File: src/rtl/multi_gap_cmd_fsm.sv
// Gap-terminated command FSM: a non-idle symbol followed by GAP idle cycles
// commits a clear/toggle/set to one channel bit of yout.
module multi_gap_cmd_fsm #(
    parameter int CH   = 4,
    parameter int IDXW = (CH > 1) ? $clog2(CH) : 1,
    parameter int GAP  = 1
) (
    input  logic            clk,
    input  logic            reset,
    input  logic [IDXW+1:0] ain,
    output logic [CH-1:0]   yout,
    output logic            done,
    output logic            err,
    output logic            armed
);

    localparam int GW = $clog2(GAP + 1);
    localparam logic [GW-1:0] GCNT_LAST = GW'(GAP - 1);

    typedef enum logic {
        S_IDLE  = 1'b0,
        S_ARMED = 1'b1
    } state_t;

    typedef enum logic [1:0] {
        OP_IDLE = 2'b00,
        OP_CLR  = 2'b01,
        OP_TGL  = 2'b10,
        OP_SET  = 2'b11
    } op_t;

    state_t          state_q, state_d;
    op_t             op_q, op_d;
    logic [IDXW-1:0] idx_q, idx_d;
    logic [GW-1:0]   gcnt_q, gcnt_d;
    logic [CH-1:0]   yout_q, yout_d;
    logic            done_q, done_d;
    logic            err_q, err_d;

    op_t             ain_op;
    logic [IDXW-1:0] ain_idx;
    logic            idx_valid;

    assign ain_op    = op_t'(ain[IDXW+1:IDXW]);
    assign ain_idx   = ain[IDXW-1:0];
    // The index field may be wider than needed when CH is not a power of two.
    assign idx_valid = (int'(idx_q) < CH);

    always_comb begin
        // NOTE: every _d gets a default first so no path leaves it unassigned (no latches).
        state_d = state_q;
        op_d    = op_q;
        idx_d   = idx_q;
        gcnt_d  = gcnt_q;
        yout_d  = yout_q;
        done_d  = 1'b0;
        err_d   = 1'b0;

        case (state_q)
            S_IDLE: begin
                if (ain_op != OP_IDLE) begin
                    state_d = S_ARMED;
                    op_d    = ain_op;
                    idx_d   = ain_idx;
                    gcnt_d  = '0;
                end
            end
            S_ARMED: begin
                if (ain_op != OP_IDLE) begin
                    // Latest symbol wins and restarts the gap.
                    op_d   = ain_op;
                    idx_d  = ain_idx;
                    gcnt_d = '0;
                end else if (gcnt_q != GCNT_LAST) begin
                    gcnt_d = gcnt_q + GW'(1);
                end else begin
                    state_d = S_IDLE;
                    gcnt_d  = '0;
                    if (idx_valid) begin
                        done_d = 1'b1;
                        for (int i = 0; i < CH; i++) begin
                            if (idx_q == IDXW'(i)) begin
                                case (op_q)
                                    OP_CLR:  yout_d[i] = 1'b0;
                                    OP_TGL:  yout_d[i] = ~yout_q[i];
                                    OP_SET:  yout_d[i] = 1'b1;
                                    default: yout_d[i] = yout_q[i];
                                endcase
                            end
                        end
                    end else begin
                        err_d = 1'b1;
                    end
                end
            end
            default: state_d = S_IDLE;
        endcase
    end

    always_ff @(posedge clk) begin
        // NOTE: state registers use non-blocking assignments so every flop samples pre-edge values.
        if (reset) begin
            state_q <= S_IDLE;
            op_q    <= OP_IDLE;
            idx_q   <= '0;
            gcnt_q  <= '0;
            yout_q  <= '0;
            done_q  <= 1'b0;
            err_q   <= 1'b0;
        end else begin
            state_q <= state_d;
            op_q    <= op_d;
            idx_q   <= idx_d;
            gcnt_q  <= gcnt_d;
            yout_q  <= yout_d;
            done_q  <= done_d;
            err_q   <= err_d;
        end
    end

    assign yout  = yout_q;
    assign done  = done_q;
    assign err   = err_q;
    assign armed = (state_q == S_ARMED);

endmodule

File: config.mk
export PLATFORM = asap7
export DESIGN_NAME = multi_gap_cmd_fsm
export DESIGN_NICKNAME = d
export VERILOG_FILES = /design/src/rtl/multi_gap_cmd_fsm.sv
export SDC_FILE = /design/constraint.sdc
export NUM_CORES = 1
export LEC_CHECK = 0
export ABC_AREA = 1
export BUFFER_PORTS_ARGS = -buffer_cell BUFx2_ASAP7_75t_R
export CAP_MARGIN = 20
export CORE_AREA = 1 1 5.1 5.3
export CORNER = BC
export DETAILED_ROUTE_END_ITERATION = 10
export DIE_AREA = 0 0 6.1 6.3
export GPL_TIMING_DRIVEN = 0
export PLACE_DENSITY = 0.83
export SETUP_SLACK_MARGIN = 5.0
export SLEW_MARGIN = 5
export SYNTH_ARGS = -nofsm -noshare
export SYNTH_HDL_FRONTEND = slang
export SYNTH_SLANG_ARGS = --single-unit
File: constraint.sdc
# times in ps, capacitances in fF
create_clock -name clk -period 310 [get_ports clk]
set_input_delay 62 -clock clk [delete_from_list [all_inputs] [get_ports clk]]
set_output_delay 62 -clock clk [all_outputs]
set_load 0.5 [all_outputs]
==> Word-level counts from Yosys, hierarchy flattened <==
Cells that the tools add are included.
{ "word_totals": {"in_bits": 6, "ff_bits": 11, "out_inout_bits": 7} }
{ "op_classes": {"bitwise": 7, "mux": 15, "n_eq_ne": 7, "add_sub_neg": 1, "reduce_logical": 8} }
{ "ops": {"columns": ["operator", "n"], "rows": [
  ["$reduce_and A5 Y1", 4],
  ["$pmux W1 S3", 4],
  ["$eq A2 B2 Y1 const B", 4],
  ["$mux W1", 7],
  ["$not A1 Y1", 7],
  ["$eq A2 B1 Y1 const B", 2],
  ["$mux W2", 2],
  ["$pmux W1 S2", 2],
  ["$reduce_bool A3 Y1", 1],
  ["$reduce_or A3 Y1", 1],
  ["$logic_not A2 Y1", 1],
  ["$ne A2 B2 Y1 const B", 1],
  ["$reduce_bool A2 Y1", 1],
  ["$add A1 B1 Y1 const B", 1]
]} }

==> Logic depth before layout (Yosys ltp) <==
Gate-level depths: netlist of run 1.
{ "logic_depth": {"depth_word": 4, "ltp_mapped": 5} }

==> Least setup slack after synthesis of run 1 <==
No wires, ideal clock.
{ "synth_path": {"kind": "input port to flip-flop", "from": "input port ain[3]", "to": "register idx_q[0]", "setup_slack_ps": 180.5, "t_arrival_ps": 114.5, "cell_stages": 3, "n_path_buf": 0, "cell_sequence": "NOR2x1 OA21x2 OA21x2"} }
{ "synth_via": {"elab_chain_len": 1} }
{ "synth_rtl": {"columns": ["element", "line", "rtl"], "rows": [
  ["from (decl)", "10", "input logic [IDXW+1:0] ain,"],
  ["$reduce_bool A2 Y1", "61, 69", null],
  ["to (signal assigned)", "113", "idx_q <= idx_d;"],
  ["to (decl)", "34", "logic [IDXW-1:0] idx_q, idx_d;"]
]} }
Every way passes these cells.
A chain may end at the register's enable or synchronous reset.

==> Final worst setup path of run 1 <==
{ "layout_path": {"from": "register state_q, in the netlist armed", "to": "output port armed"} }
{ "layout_lines": {"columns": ["element", "line", "rtl"], "rows": [
  ["from (decl)", "32", "state_t state_q, state_d;"],
  ["from (signal assigned)", "111", "state_q <= state_d;"],
  ["to (decl)", "14", "output logic armed"]
]} }
No word-level cell between the ends.

==> results of run 1 <==
==> layer usage <==
layer / part of all wire [%] / routed length (um) / vias to the layer above / GRT usage [%]
M1: - / - / 215 / -
M2: 34 / 36 / 241 / 7.518
M3: 50 / 53 / 17 / 7.730
M4: 10 / 11 / 6 / 3.096
M5: 4.7 / 5 / 0 / 2.394
M6: 0 / 0 / 0 / 0
M7: 0 / 0 / - / 0
==> cell type report <==
class / count / share of cell area, %
multi-input combinational: 37 / 44.77
sequential: 10 / 29.46
tap: 30 / 8.837
timing repair buffer: 11 / 8.100
inverter: 12 / 5.449
clock buffer: 3 / 2.209
buffer: 1 / 0.7364
tie: 1 / 0.4418
==> critical path: stages (launching register included) <==
cell,delay [ps]
DFFHQNx1,46
INVx1,13
BUFx2,14
==> worst paths after layout <==
path                  from      end  depth (start not counted)
hold / removal       reset    armed                          2
hold reg to reg    yout[1]  yout[1]                          2
setup reg to reg  idx_q[0]  yout[2]                          5
setup / recovery     armed    armed                          2
==> state kept, by name (all words and copies together), names as in the netlist <==
signal / cells
armed: 1
op_q: 2
idx_q: 2
yout: 4
done: 1
==> Yosys cell counts (2+ instances only) <==
cell type / count
OAI21x1: 4
NAND3x1: 4
NOR2x2: 4
AO21x1: 2
OA21x2: 8
AND2x4: 4
NOR2x1: 5
DFFHQNx1: 10
INVx1: 11
AND2x2: 3
==> kinds of logic after synthesis <==
logic type | share of synthesized area (%)
AOI/OAI and AO/OA | 18.21
buffers and inverters | 7.650
DFF | 36.43
other | 0.5464
and+or+nand+nor | 37.16
==> where the power goes <==
group / internal (mW) / total, mW / switching (mW) / leakage [nW]
Combinational: 0.00838 / 0.0181 / 0.00973 / 4.01
Sequential: 0.0505 / 0.0526 / 0.00206 / 1.62
Clock: 0.0130 / 0.0281 / 0.0151 / 0.130
==> key figures, run 1 <==
Outcome
  • Outcome: finished, final reports clean

STA
  • TNS Setup: 0 ps
  • Fin. max-slew vios: 0
  • Worst-Margin Slew: 41.16 ps
  • Unrepaired setup endpoints after global routing: no
  • Tcrit/Tclk final: 52.75%
  • Final WS setup: 146.5 ps
  • Crit path time final: 163.5 ps
  • Worst Hold Slack: 42.34 ps
  • Clock skew: 1.203 ps
  • Final-report setup violation count: 0
  • Slew HR: 87.14%
  • Fmax: 6116 MHz
  • Fin. Hold Viols: 0

Final layout
  • # diodes: 0
  • Design area: 9.900 um^2
  • Fin cells: 105
  • Commonest non-fill, non-tap cell in the layout: BUFx2
  • Filler Cells Inserted: 96
  • Commonest cells after routing, fill and taps aside: 15 x BUFx2, 11 x INVx1, 10 x DFFHQNx1
  • Post-layout util: 60.36%
  • Synth-to-Final Area Change: 23.69%
  • NumNets Final: 83
  • Storage element area: 2.916 um^2
  • Multi-input gate area: 4.432 um^2
  • Layout cell share with drive strength beyond 1: 48.00%

Clock tree
  • CTS tree: done
  • Clock Latency Late Sink: 28 ps
  • Hold Buf Count CTS: 0
  • CTS resizes: 0
  • Clk sinks: 10
  • Num CTS Buffers: 3
  • CTS root buffer: BUFx2
  • Setup Fix Bufs, Post-CTS: 0
  • Clk slew on worst S/H paths: 13 ps
  • H-tree levels: 1
  • Clock tree buffer depth: 2

Floorplanning
  • # rows: 15
  • I/O Pins: 13
  • DIE WIDTH: 6.100 um
  • DIE AREA: 38.43 um^2
  • Initial Util: 48.80%
  • Die Ht: 6.300 um
  • Core Footprint: 16.40 um^2

Power
  • P_leak: 5.758 nW
  • Maximum vdd drop: 2.845 mV
  • Total power: 0.09884 mW
  • Pwr/cell area: 9984 nW/um^2

Routing
  • ANT nets after route: 0
  • Via density per instance: 4.562
  • Vias: 479
  • Drt wl/cell: 1.019 um
  • Final WL: 107 um
  • Pre-antenna DRT Iters: 2
  • First DRT Iteration DRCs: 9
  • Drt drc: 0

Yosys
  • Cell count after synthesis: 61
  • Yosys reg bits: 10
  • YS warnings: 1
  • Syn Std Cell Area: 8.004 um^2
  • Register area share after synthesis: 36.43%
  • Syn_nets: 67
  • Most used DFF post-synth: DFFHQNx1
  • Yosys top cell area share: 36.43%
  • Area contributors post-synth: DFFHQNx1 36%, OA21x2 10%, NAND3x1 8.0%
  • Syn avg cell area: 0.1312 um^2
  • Async SR Flop Fraction: 0%
  • Synth area leader: DFFHQNx1
  • Post-synth cell types: 16

Worst setup path
  • Crit start category: flip-flop
  • Critical path data arrival time: 102 ps
  • WP data required: 248 ps
  • CP Capture Type: output pin
  • Crit path kind: flip-flop to output pin
  • Max FO, Critical Path: 2
  • R2r setup slk: 189 ps

Global routing
  • Gr usage total: 4.179%
  • First-pass GRT wire length: 194 um
  • Largest net degree at the start of global routing: 10
  • Number of global-route vias before repair: 516
  • Grt ovf: 0

Placement
  • RD Place Congestion: 0.4574
  • IO buf count: 11
  • DP HPWL: 94.70 um
  • Placed cell count: 102
  • Pre-CTS setup slack: 155.0 ps
  • Placed cell areas: 9.681 um^2

Min path
  • HP Class: input pin to flip-flop

Run
  • Maximum Capacitance Violations: 0
Note: power is estimated with default switching activity, not from simulation.
==> inputs of run 2 (changes only) <==
Settings changed: ABC_AREA 1 to 0, PLACE_DENSITY 0.83 to 0.77.
Clock period 310 ps to 162 ps, I/O delays scaled along.
==> key figures, run 2 <==
STA
  • Final-report setup violation count: 0
  • Unrepaired setup endpoints after global routing: no
  • Fin. Hold Viols: 0
  • Fin. max-slew vios: 0
  • Slew HR: 88.52%
  • Clock skew: 1.045 ps
  • Worst-Margin Slew: 36.74 ps
  • Tcrit/Tclk final: 86.25%
  • Crit path time final: 139.7 ps
  • TNS Setup: 0 ps
  • Fmax: 7157 MHz

Placement
  • IO buf count: 11
  • RD Place Congestion: 0.4573
  • DP HPWL: 92.90 um
  • Placed cell count: 98

Worst setup path
  • Critical path data arrival time: 162 ps
  • WP data required: 184 ps
  • Crit start category: flip-flop
  • CP startpoint: op_q[1]
  • Max FO, Critical Path: 7
  • R2r startpoint: op_q[1]
  • R2r worst-path depth: 5
  • FF-to-FF End: yout[0]
  • R2r setup slk: 22 ps
  • Crit path kind: flip-flop to flip-flop
  • CP Capture Type: flip-flop

Clock tree
  • Clock Latency Late Sink: 29 ps
  • H-tree levels: 1
  • CTS tree: done
  • Num CTS Buffers: 3
  • Setup Fix Bufs, Post-CTS: 0
  • Hold Buf Count CTS: 0
  • CTS root buffer: BUFx2
  • Clk sinks: 10
  • Clk slew on worst S/H paths: 13 ps
  • CTS resizes: 0
  • Clock tree buffer depth: 2

Routing
  • Via density per instance: 4.901
  • First DRT Iteration DRCs: 11
  • Vias: 495
  • Drt drc: 0
  • Drt wl/cell: 1.149 um
  • Pre-antenna DRT Iters: 3
  • Wire length on M4: 12 um
  • ANT nets after route: 0
  • Final WL: 116 um
  • DR WL M3: 59 um
  • M2 WL: 34 um

Floorplanning
  • # rows: 15
  • DIE AREA: 38.43 um^2
  • Core Footprint: 16.40 um^2
  • Initial Util: 43.20%
  • I/O Pins: 13
  • DIE WIDTH: 6.100 um
  • Die Ht: 6.300 um

Yosys
  • Syn Std Cell Area: 7.086 um^2
  • Syn avg cell area: 0.1243 um^2
  • Synth area leader: DFFHQNx1
  • YS warnings: 1
  • Cell count after synthesis: 57
  • Yosys reg bits: 10
  • Simple-gate share of the synthesized area: 25.31%
  • Compound-Gate Fraction of Synth Area: 21.40%
  • Async SR Flop Fraction: 0%
  • Adder-cell share of the synthesized area: 0%
  • XOR/XNOR Fraction of Synth Area: 0%
  • Register area share after synthesis: 41.15%
  • Most common cell in the netlist: INVx1
  • Largest family of logic cells by synthesized area: simple AND/OR/NAND/NOR gates
  • Area contributors post-synth: DFFHQNx1 41%, INVx1 6.8%, NOR2x1 6.2%
  • Most used DFF post-synth: DFFHQNx1
  • Post-synth top cells: 11 x INVx1, 10 x DFFHQNx1, 5 x NOR2x1
  • Post-synth cell types: 21
  • Syn_nets: 63
  • Yosys top cell area share: 41.15%

Final layout
  • Layout cell share with drive strength beyond 1: 38.03%
  • # diodes: 0
  • Commonest non-fill, non-tap cell in the layout: BUFx2
  • Commonest cells after routing, fill and taps aside: 15 x BUFx2, 11 x INVx1, 10 x DFFHQNx1
  • Max reg flops: 4
  • Fin cells: 101
  • Synth-to-Final Area Change: 26.75%
  • NumNets Final: 79

Min path
  • Hold path endpoint: yout[3]
  • Hold Crit Start: reset
  • HP Class: input pin to flip-flop
  • WHS Path Cells: 2

Power
  • Switching part of the total: 25.97%
  • Comb power frac: 14.8%
  • P_leak: 5.046 nW
  • Cell-internal power: 0.1347 mW
  • Pwr/cell area: 20260 nW/um^2
  • Net Switching: 0.04727 mW
  • Reg power frac: 54.9%
  • Clock power frac: 30.3%
  • Maximum vdd drop: 3.660 mV

Global routing
  • Grt ovf: 0
  • Gr usage total: 4.564%
  • First-pass GRT wire length: 209 um
  • Number of global-route vias before repair: 523
  • Largest net degree at the start of global routing: 8

Run
  • Maximum Capacitance Violations: 0

Outcome
  • Outcome: finished, final reports clean
## run 2: changes by cell type after synthesis, sizes merged, moves of 3 or more
cell / before / now
NAND3: 4 / 0
OAI21: 4 / 0
OA211: 0 / 3
OA21: 8 / 4
NOR2: 9 / 5
AND2: 7 / 3
## run 2: area by class of cell
class,instances,area [um^2]
Fill cell,92,7.421
Multi-Input combinational cell,32,3.310
Sequential cell,10,2.916
Tap cell,30,0.8748
Timing Repair Buffer,11,0.8019
Inverter,11,0.4811
Buffer,3,0.3353
Clock buffer,3,0.2187
Tie cell,1,0.04374
## run 2: per-stage QoR
| stage | hold slack [ps] | total power, mW | setup slack (ps) | utilization, % | area [um^2] |
|---|---|---|---|---|---|
| after floorplan | 27.13 | 0.1217 | 23.75 | - | 7.086 |
| after global placement | 44.83 | 0.1292 | 11.64 | 53.42 | 8.763 |
| after detailed placement | 45.27 | 0.1297 | 10.61 | 53.42 | 8.763 |
| after CTS | 13.17 | 0.1828 | 22.82 | 54.76 | 8.981 |
| after global routing | 12.82 | 0.1882 | 17.06 | 54.76 | 8.981 |
| final | 12.98 | 0.1820 | 22.27 | 54.76 | 8.981 |
## run 2: worst max path at each step
stage / slack [ps] / to
after detailed placement: 11 / yout[2]
final: 22 / yout[0]
after global placement: 12 / yout[2]
after global routing: 17 / yout[2]
after floorplan: 24 / yout[2]
after CTS: 23 / yout[2]
## run 2: cells by family after synthesis
logic type / count (synthesis)
flops: 10
other cells: 1
buf+inv: 14
compound gates: 14
simple gates: 18
## run 2: metal layers
metal | part of all wire [%] | global-route usage [%] | vias up
M7 | 0 | 0 | -
M6 | 0 | 0 | 0
M5 | 7.8 | 3.700 | 0
M4 | 10 | 2.294 | 11
M3 | 51 | 8.625 | 24
M2 | 29 | 7.930 | 246
M1 | - | - | 214
## run 2: critical path: stages, from the launching register on
cell,delay [ps]
DFFHQNx1,38
BUFx6f,17
NAND2x1,12
AND4x1,27
OA211x2,21
OA21x2,15
## run 2: power groups by stage
stage | logic [mW] | clock network [mW] | registers, mW
after floorplan | 0.0193 | 0 | 0.102
after global placement | 0.0265 | 0 | 0.103
after detailed placement | 0.0270 | 0 | 0.103
after CTS | 0.0271 | 0.0558 | 0.0999
after global routing | 0.0282 | 0.0599 | 0.100
final | 0.0268 | 0.0552 | 0.0999
==> inputs of run 3 (changes only) <==
Settings changed: PLACE_DENSITY 0.77 to 0.68.
==> key figures, run 3 (synthesis gave the netlist of run 2 again) <==
Worst setup path
  • R2r startpoint: op_q[1]
  • R2r worst-path depth: 5
  • Crit start category: flip-flop
  • FF-to-FF End: yout[0]
  • Crit path kind: flip-flop to flip-flop
  • Critical path data arrival time: 161 ps
  • WP data required: 184 ps
  • CP Capture Type: flip-flop
  • Max FO, Critical Path: 7
  • R2r setup slk: 23 ps

Clock tree
  • H-tree levels: 1
  • Clk sinks: 10
  • Clock Latency Late Sink: 29 ps
  • Clk slew on worst S/H paths: 15 ps
  • Setup Fix Bufs, Post-CTS: 0
  • CTS root buffer: BUFx2
  • CTS tree: done
  • Clock tree buffer depth: 2
  • Hold Buf Count CTS: 0
  • CTS resizes: 0
  • Num CTS Buffers: 3

Placement
  • RD Place Congestion: 0.4716
  • Pre-CTS setup slack: 10.22 ps
  • IO buf count: 11
  • DP HPWL: 88.30 um

Global routing
  • Gr usage total: 3.985%
  • Number of global-route vias before repair: 495
  • First-pass GRT wire length: 185 um
  • Grt ovf: 0
  • Largest net degree at the start of global routing: 8

STA
  • Fmax: 7202 MHz
  • Final-report setup violation count: 0
  • Final WS setup: 23.15 ps
  • Worst-Margin Slew: 38.34 ps
  • Fin. Hold Viols: 0
  • Crit path time final: 138.8 ps
  • Unrepaired setup endpoints after global routing: no
  • TNS Setup: 0 ps
  • Clock skew: 1.592 ps
  • Slew HR: 88.02%
  • Tcrit/Tclk final: 85.71%
  • Fin. max-slew vios: 0

Power
  • Switching part of the total: 25.36%
  • P_leak: 5.133 nW
  • Maximum vdd drop: 4.804 mV
  • Cell-internal power: 0.1492 mW
  • Reg power frac: 49.9%
  • Net Switching: 0.05069 mW
  • Clock power frac: 36.7%
  • Pwr/cell area: 21980 nW/um^2
  • Comb power frac: 13.4%

Routing
  • Drt drc: 0
  • Via density per instance: 4.912
  • DR WL M3: 47 um
  • Drt wl/cell: 1.078 um
  • Pre-antenna DRT Iters: 1
  • ANT nets after route: 0
  • Max Used Layer: M5
  • Final WL: 110 um
  • M2 WL: 41 um
  • First DRT Iteration DRCs: 0
  • Vias: 501
  • Wire length on M4: 13 um

Final layout
  • # diodes: 0
  • Layout cell share with drive strength beyond 1: 38.89%
  • Synth-to-Final Area Change: 28.39%
  • Commonest non-fill, non-tap cell in the layout: BUFx2
  • Max reg flops: 4
  • Commonest cells after routing, fill and taps aside: 15 x BUFx2, 11 x INVx1, 10 x DFFHQNx1
  • Post-layout util: 55.47%
  • NumNets Final: 79

Floorplanning
  • DIE AREA: 38.43 um^2
  • Core Footprint: 16.40 um^2
  • Die Ht: 6.300 um
  • I/O Pins: 13
  • Initial Util: 43.20%
  • # rows: 15
  • DIE WIDTH: 6.100 um

Min path
  • HP Class: input pin to flip-flop
  • Hold path endpoint: yout[3]
  • Hold Crit Start: reset
  • WHS Path Cells: 2

Run
  • Maximum Capacitance Violations: 0

Outcome
  • Outcome: finished, final reports clean
-- run 3: final cells by class --
cell class	instances	area (um^2)
Tap cell	30	0.8748
Multi-Input combinational cell	32	3.310
Fill cell	90	7.305
Tie cell	1	0.04374
Clock buffer	4	0.3353
Buffer	3	0.3353
Timing Repair Buffer	11	0.8019
Inverter	11	0.4811
Sequential cell	10	2.916
-- run 3: through the flow --
stage               instance area [um^2]  std cells  hold WS [ps]  total power [mW]
global route                       9.098        102         11.95            0.2062
CTS                                9.098        102         12.92            0.2010
detailed placement                 8.763         98         45.51            0.1295
finish                             9.098        102         12.82            0.1999
floorplan                          7.086         57         27.13            0.1217
global placement                   8.763         98         44.87            0.1293
-- run 3: worst max-delay path, cell delays in order (launching register included) --
cell      delay (ps)
DFFHQNx1          38
BUFx6f            18
NAND2x1           11
AND4x1            26
OA211x2           21
OA21x2            16
-- run 3: power by group through the flow --
stage / Combinational [mW] / Clock (mW) / Sequential (mW)
after floorplan: 0.0193 / 0 / 0.102
after global placement: 0.0266 / 0 / 0.103
after detailed placement: 0.0268 / 0 / 0.103
after CTS: 0.0269 / 0.0743 / 0.0998
after global routing: 0.0280 / 0.0782 / 0.100
final: 0.0267 / 0.0734 / 0.0998
-- run 3: worst max path at each step --
| stage | startpoint | cells after the start | end | slack [ps] |
|---|---|---|---|---|
| floorplan | armed | 4 | yout[2] | 24 |
| global placement | ain[2] | 5 | yout[2] | 11 |
| detailed placement | ain[2] | 5 | yout[2] | 10 |
| CTS | armed | 4 | yout[2] | 23 |
| global route | armed | 4 | yout[2] | 19 |
| finish | op_q[1] | 5 | yout[0] | 23 |
-- run 3: per-layer routing --
metal  GRT usage [%]  vias up
M4             2.523       11
M5             2.938        0
M1                 -      215
M7                 0        -
M2             7.091      239
M3             7.242       36
M6                 0        0
